==> src/rtl/cpu_bus_responder.sv <==
// Byte-wide bus target for the CPU: scratch RAM, GPIO port and a prescaled 16-bit
// timer with compare/overflow interrupt. Reads are combinational; writes land on the clock edge.
module cpu_bus_responder #(
  parameter int RAM_DEPTH   = 224,
  parameter int SYNC_STAGES = 2
) (
  input  logic       clock,
  input  logic       reset,
  input  logic [7:0] address,
  input  logic       write_enable,
  input  logic [7:0] write_data,
  output logic [7:0] read_data,
  output logic [7:0] gpio_out,
  input  logic [7:0] gpio_in,
  output logic       timer_irq
);

  localparam logic [8:0] RAM_END      = 9'(RAM_DEPTH);
  localparam logic [7:0] A_GPIO_OUT   = 8'hF0;
  localparam logic [7:0] A_GPIO_IN    = 8'hF1;
  localparam logic [7:0] A_CTRL       = 8'hF2;
  localparam logic [7:0] A_STATUS     = 8'hF3;
  localparam logic [7:0] A_COUNT_LO   = 8'hF4;
  localparam logic [7:0] A_COUNT_HI   = 8'hF5;
  localparam logic [7:0] A_CAPTURE    = 8'hF6;
  localparam logic [7:0] A_COMPARE_LO = 8'hF7;
  localparam logic [7:0] A_COMPARE_HI = 8'hF8;

  logic [7:0]  ram [RAM_DEPTH];
  logic [7:0]  gpio_out_r;
  logic [7:0]  sync_q [SYNC_STAGES];
  logic        ctrl_en, ctrl_com, ctrl_ie;
  logic [3:0]  ctrl_p;
  logic        st_match, st_ovf;
  logic [15:0] count, snap, compare, prescaler;

  logic        ram_hit;
  logic        tick, set_match, set_ovf;
  logic        wr_status;
  logic [15:0] pre_mask, count_ticked, count_next;

  assign ram_hit   = ({1'b0, address} < RAM_END);
  assign wr_status = write_enable && (address == A_STATUS);

  // Tick when the low p prescaler bits are all ones; p = 0 gives an empty mask.
  always_comb begin
    pre_mask     = ~(16'hFFFF << ctrl_p);
    tick         = ctrl_en && ((prescaler & pre_mask) == pre_mask);
    set_match    = tick && (count == compare);
    set_ovf      = tick && !set_match && (count == 16'hFFFF);
    count_ticked = count + 16'd1;
    if (set_match && ctrl_com) count_ticked = 16'h0000;
    count_next = tick ? count_ticked : count;
    // A CPU byte load overrides the tick; the untouched byte keeps its pre-tick value.
    if (write_enable && address == A_COUNT_LO)      count_next = {count[15:8], write_data};
    else if (write_enable && address == A_COUNT_HI) count_next = {write_data, count[7:0]};
  end

  always_ff @(posedge clock) begin
    if (write_enable && ram_hit) ram[address] <= write_data;
  end

  always_ff @(posedge clock or posedge reset) begin
    if (reset) begin
      for (int i = 0; i < SYNC_STAGES; i++) sync_q[i] <= 8'h00;
    end else begin
      sync_q[0] <= gpio_in;
      for (int i = 1; i < SYNC_STAGES; i++) sync_q[i] <= sync_q[i-1];
    end
  end

  always_ff @(posedge clock or posedge reset) begin
    if (reset) begin
      gpio_out_r <= 8'h00;
      ctrl_en    <= 1'b0;
      ctrl_com   <= 1'b0;
      ctrl_ie    <= 1'b0;
      ctrl_p     <= 4'h0;
      st_match   <= 1'b0;
      st_ovf     <= 1'b0;
      count      <= 16'h0000;
      snap       <= 16'h0000;
      compare    <= 16'h0000;
      prescaler  <= 16'h0000;
    end else begin
      prescaler <= ctrl_en ? prescaler + 16'd1 : 16'h0000;
      count     <= count_next;
      // Set events take priority over a simultaneous write-1-to-clear.
      st_match  <= set_match | (st_match & ~(wr_status & write_data[0]));
      st_ovf    <= set_ovf   | (st_ovf   & ~(wr_status & write_data[1]));
      if (write_enable) begin
        case (address)
          A_GPIO_OUT:   gpio_out_r <= write_data;
          A_CTRL: begin
            ctrl_en  <= write_data[0];
            ctrl_com <= write_data[1];
            ctrl_ie  <= write_data[2];
            ctrl_p   <= write_data[7:4];
          end
          A_CAPTURE:    snap <= count;
          A_COMPARE_LO: compare[7:0]  <= write_data;
          A_COMPARE_HI: compare[15:8] <= write_data;
          default: ;
        endcase
      end
    end
  end

  always_comb begin
    read_data = 8'h00;
    if (ram_hit) begin
      read_data = ram[address];
    end else begin
      case (address)
        A_GPIO_OUT:   read_data = gpio_out_r;
        A_GPIO_IN:    read_data = sync_q[SYNC_STAGES-1];
        A_CTRL:       read_data = {ctrl_p, 1'b0, ctrl_ie, ctrl_com, ctrl_en};
        A_STATUS:     read_data = {6'd0, st_ovf, st_match};
        A_COUNT_LO:   read_data = snap[7:0];
        A_COUNT_HI:   read_data = snap[15:8];
        A_COMPARE_LO: read_data = compare[7:0];
        A_COMPARE_HI: read_data = compare[15:8];
        default:      read_data = 8'h00;
      endcase
    end
  end

  assign gpio_out  = gpio_out_r;
  assign timer_irq = ctrl_ie & (st_match | st_ovf);

endmodule

==> config.mk <==
export PLATFORM = ihp-sg13g2
export DESIGN_NAME = cpu_bus_responder
export DESIGN_NICKNAME = d
export VERILOG_FILES = /design/src/rtl/cpu_bus_responder.sv
export SDC_FILE = /design/constraint.sdc
export NUM_CORES = 2
export LEC_CHECK = 0
export ABC_AREA = 1
export BUFFER_PORTS_ARGS = -buffer_cell sg13g2_buf_1
export CAP_MARGIN = 0
export CELL_PAD_IN_SITES_DETAIL_PLACEMENT = 1
export CELL_PAD_IN_SITES_GLOBAL_PLACEMENT = 2
export CORE_ASPECT_RATIO = 1.25
export CORE_MARGIN = 20
export CORE_UTILIZATION = 43
export CTS_CLUSTER_SIZE = 8
export DETAILED_ROUTE_END_ITERATION = 10
export PLACE_DENSITY_LB_ADDON = 0.05
export SLEW_MARGIN = 20
export SYNTH_ARGS = -nofsm -noshare
export SYNTH_HDL_FRONTEND = slang
export SYNTH_SLANG_ARGS = --single-unit
==> constraint.sdc <==
create_clock -name clock -period 2.8 [get_ports clock]
set_input_delay 0.14 -clock clock [delete_from_list [all_inputs] [get_ports clock]]
set_output_delay 0.14 -clock clock [all_outputs]
set_load 0.01 [all_outputs]
==> Word-level counts from Yosys, hierarchy flattened <==
Memory sizes are Yosys's and may differ from the RTL's.
Cells that the tools add are included.
{ "classes": {"add_sub_neg": 2, "magnitude_cmp": 1, "n_eq_ne": 13, "shifts": 1, "muxes": 9, "n_bitwise": 13, "n_reduce_logical": 19} }
{ "op_table": {"columns": ["op", "count"], "rows": [
  ["$eq A8 B8 Y1 const B", 9],
  ["$mux W16", 4],
  ["$pmux W8 S8", 1],
  ["$add A16 B1 Y16 const B", 2],
  ["$eq A16 B16 Y1", 2],
  ["$and A16 B16 Y16", 1],
  ["$eq A16 B16 Y1 const B", 1],
  ["$mux W8", 2],
  ["$not A16 Y16", 1],
  ["$shl A16 B4 Y16 const A", 1],
  ["$reduce_and A2 Y1", 7],
  ["$logic_and A1 B1 Y1", 9],
  ["$lt A8 B8 Y1 const B", 1],
  ["$and A1 B1 Y1", 5],
  ["$reduce_bool A2 Y1", 2],
  ["$not A1 Y1", 3],
  ["$or A1 B1 Y1", 3],
  ["$mux W1", 2],
  ["$ne A2 B2 Y1 const B", 1],
  ["$logic_not A1 Y1", 1]
]} }
{ "word_totals": {"register_bits": 97, "ram_bits": 1792, "in_bits": 27, "out_inout_bits": 17, "n_memories": 1} }
{ "memory_table": {"columns": ["memory", "depth", "word_bits", "read_ports", "rd_clocked_by_memory_dff", "write_ports", "line", "rtl"], "rows": [
  ["ram", 224, 8, 1, 0, 1, "29", "logic [7:0] ram [RAM_DEPTH];"]
]} }

==> Logic depth before layout (Yosys ltp) <==
{ "depth": {"depth_word": 11, "depth_mapped": 21, "depth_no_buf": 16} }

==> Worst setup path before layout <==
Ideal clock, no wire load.
{ "synth_path": {"path_kind": "in2out", "from": "in address[1]", "to": "out read_data[5]", "t_arrival_ns": 1.335, "t_required_ns": 2.660, "slack_ns": 1.325, "stages": 17, "n_path_buf": 6, "cell_sequence": "buf_4 nand2_1 buf_2 inv_1 buf_4 buf_8 buf_4 buf_4 a22oi_1 a21oi_1 nor2_1 nand3_1 o21ai_1 nor2b_1 nand2_1 nand2_1 nand2_1"} }
{ "synth_via": {"elab_chain_cells": 3} }
{ "synth_rtl": {"columns": ["item", "line", "rtl"], "rows": [
  ["start: declaration", "9", "input logic [7:0] address,"],
  ["parallel branches: the longest is 2 deep, another holds $mem_v2 Z224 W8", null, null],
  ["$mux W8 (*)", "111", "if (ram_hit) begin"],
  ["end: declaration", "12", "output logic [7:0] read_data,"]
]} }
Every way passes the cells marked *.

==> Final worst setup path <==
{ "layout_path": {"from": "in address[1]", "to": "out read_data[2]"} }
Same word-level chain as after synthesis.

==> impl_metrics.csv <==
group,metric,value,unit
outcome,status,"complete, but fails checks",
outcome,violations,"max-fanout violations",
setup_path,path_max_fanout,8,
layout,synthToLayoutAreaGrowth,20.5,%
yosys,synthFlopType,"dfrbpq_1",
yosys,synth_area,0.156,mm^2
setup_path,r2r_setup_slack,0.84,ns
placement,dp_hpwl,325000,um
layout,final_cells,11823,
setup_path,endpoint,"read_data[2]",
pwr,clkPwrFrac,38.6,%
yosys,postSynthCellCount,9140,
pwr,comb_power_share,4.5,%
setup_path,required,2.66,ns
setup_path,start_kind,"input pin",
placement,placed_area,0.172,mm^2
placement,dp_cells,11458,
cts,clkLatencyLatePin,0.45,ns
sta,period_share,91.4,%
pwr,power_switching_share,16.8,%
sta,finalCriticalPeriod,2.56,ns
setup_path,r2r-start,"count[0]",
cts,cts-htree-levels,6,
floorplanning,die_y,714,um
job,cap_violations,0,
floorplanning,nWellTaps,0,
sta,hold_viol,0,
drt,drc,0,
floorplanning,die_area,0.414,mm^2
pwr,irDropWorstVdd,17900,uV
global_routing,antenna_found_initial,14,
global_routing,grt_pass1_vias,75085,
pwr,seqPwrFrac,56.9,%
floorplanning,io_pins,44,
cts,root_buffer,"buf_16",
layout,drive_above_1_share,6.90,%
pwr,p_leak,10800,nW
setup_path,r2r_end,"count[15]",
drt,wl_per_cell,35.8,um
sta,slew_headroom,75.4,%
global_routing,grt_pass1_wl,608000,um
hold_path,hold_path.class,"in -> reg",
pwr,power.density,362,mW/mm^2
layout,n_antenna_cell,0,
sta,finalSetupViolations,0,
pwr,power,68.2,mW
pwr,internal-power,56.7,mW
cts,cts_made_buffers,317,
floorplanning,start_util,43.3,%
floorplanning,core_area,0.361,mm^2
cts,cts_tree,"done",
setup_path,arrival,2.42,ns
global_routing,grt_max_degree,17,
yosys,synthDistinctLibCells,35,
setup_path,cp-end-kind,"output port",
layout,seq_area,0.0925,mm^2
sta,rsz0062_at_grt,"false",
sta,worst_slew_pin_slew,0.618,ns
floorplanning,rows,177,
sta,drv_slew,0,
yosys,synth.avg_cell_area,17.1,um^2
placement,gp_congestion,0.482,
sta,clock_skew,0.00697,ns
sta,worst_slack,0.242,ns
global_routing,grt_usage,12.8,%
layout,stdcell_area,0.188,mm^2
cts,clkSlewWorstSetupHoldPaths,0.02,ns
pwr,power.switching,11.5,mW
drt,viasPerCell,6.16,
cts,clockBufferDepth,4,
layout,num-fill-cells,23721,
global_routing,overflow,0,
yosys,synth-seq-area-share,59.2,%
drt,routed_wirelength,423000,um
sta,clock.fmax,391,MHz
yosys,synth-seq-cells,1888,
placement,place_ws,-0.429,ns
floorplanning,die_x,579,um
layout,nNetsFinal,11832,
cts,clock_sinks,1888,
setup_path,critical_path_class,"in -> out",
setup_path,reg2reg_depth,10,
setup_path,startpoint,"address[1]",
drt,dr.pass1.iters,6,
drt,ant_nets,0,
drt,vias,72785,
placement,io_buffers,43,
layout,multi_input_area,0.0529,mm^2
drt,drtIter0Drc,4278,
yosys,ys_warn_count,1,
sta,drv_fanout,1,
-- per-layer routing --
layer / up-vias / part of all wire [%] / GRT usage [%] / wire length (um)
Metal5: - / 0.033 / 0 / 141
Metal4: 14 / 3.4 / 0.339 / 14400
Metal3: 1516 / 43 / 20.1 / 182000
Metal2: 34843 / 53 / 31.7 / 226000
Metal1: 36412 / - / - / -
-- placed cells by master (no fill, tap or decap), types with 3 or more instances in the layout --
cell type         n
nor2b_1          24
a21o_1           18
a221oi_1          4
nand3_1          50
nand2_1        2345
dlygate4sd3_1    25
dfrbpq_1       1888
nand2b_2          3
xnor2_1           8
inv_4             5
nor3_2            4
a21oi_2           9
nor2_1          311
nand2_2          32
a21oi_1         444
buf_8            65
nor3_1           23
buf_4            91
nand2b_1          3
inv_2            13
xor2_1           10
nor2_2           31
buf_1          1182
buf_16          344
buf_2           218
inv_1            75
o21ai_1        1856
a22oi_1         929
nand4_1           7
tiehi          1792
nor4_1            6
-- power by group through the flow --
| stage | Combinational (mW) | Sequential [mW] | Clock, mW |
|---|---|---|---|
| global route | 3.46 | 38.9 | 27.4 |
| detailed placement | 2.99 | 39.1 | 0 |
| global placement | 2.91 | 39.0 | 0 |
| finish | 3.09 | 38.8 | 26.3 |
| floorplan | 1.95 | 38.8 | 0 |
| CTS | 3.03 | 38.8 | 26.4 |
-- worst max-delay path, stage by stage --
cell	delay [ns]
buf_2	0.11
inv_1	0.06
nor2_2	0.13
buf_8	0.17
buf_2	0.17
buf_4	0.14
buf_1	0.16
a22oi_1	0.11
a21oi_1	0.10
nor2_1	0.04
a21oi_1	0.20
buf_2	0.15
nor2_1	0.04
a21oi_1	0.17
nand2b_2	0.20
nand2_1	0.11
nand2_1	0.08
buf_1	0.10
-- worst min-delay path by stage --
| stage | start | endpoint | cells after the start |
|---|---|---|---|
| after floorplan | gpio_in[2] | sync_q[10] | 0 |
| after global placement | sync_q[14] | sync_q[6] | 0 |
| after detailed placement | sync_q[14] | sync_q[6] | 0 |
| after CTS | gpio_in[1] | sync_q[9] | 2 |
| after global routing | gpio_in[1] | sync_q[9] | 2 |
| final | gpio_in[1] | sync_q[9] | 2 |
-- cells in the mapped netlist, types with 15 or more instances --
master / count / area share [%]
a21oi_1: 451 / 2.6
nor2_1: 327 / 1.5
nor2b_1: 24 / 0.14
dfrbpq_1: 1888 / 59
a22oi_1: 929 / 6.4
nand3_1: 50 / 0.29
buf_1: 338 / 1.6
inv_1: 76 / 0.26
buf_8: 19 / 0.29
nor2_2: 15 / 0.10
nor3_1: 23 / 0.13
o21ai_1: 1856 / 11
buf_4: 272 / 2.5
nand2_1: 2370 / 11
a21o_1: 18 / 0.15
buf_2: 403 / 2.3
-- cell families (layout without fill, tap and decap cells) --
family / count (synthesis) / count (layout) / share of synthesized area [%]
other: 1 / 1792 / 0.00464
muxes: 2 / 2 / 0.0232
DFF: 1888 / 1888 / 59.2
and+or+nand+nor: 2844 / 2844 / 13.4
AOI/OAI and AO/OA: 3260 / 3260 / 20.0
xor gates and xnor gates: 18 / 18 / 0.167
buffers and inverters: 1127 / 2019 / 7.12
-- flip-flops by register name (all words and copies together), names as in the netlist, 4 cells and up --
| register | count |
|---|---|
| count | 16 |
| snap | 16 |
| ram | 1792 |
| prescaler | 15 |
| ctrl_p | 4 |
| compare | 16 |
| sync_q | 16 |
| gpio_out | 8 |
-- through the flow --
step                hold slack [ns]  util [%]  TNS (ns)
floorplan                     0.172         -         0
global placement              0.184      47.8     -2.90
detailed placement            0.185      47.8     -2.68
CTS                        0.000196      52.2         0
global route                 0.0122      52.2         0
finish                        0.157      52.2         0
-- repair_timing --
action                                 4_1_cts  5_1_grt
pin swaps                                    6       10
setup buffers                                2        2
setup endpoints to repair                    8        8
hold buffers                                25        0
gates resized for setup                     18       47
endpoints found under the hold margin       36        0
-- final cells by class --
| class | instances | share of cell area [%] |
|---|---|---|
| inverter | 94 | 0.305 |
| clock buffer | 337 | 8.12 |
| tie | 1792 | 6.90 |
| sequential | 1888 | 49.1 |
| timing repair buffer | 1588 | 7.50 |
| multi-input combinational | 6124 | 28.1 |
Power figures use the tool's default switching activity.
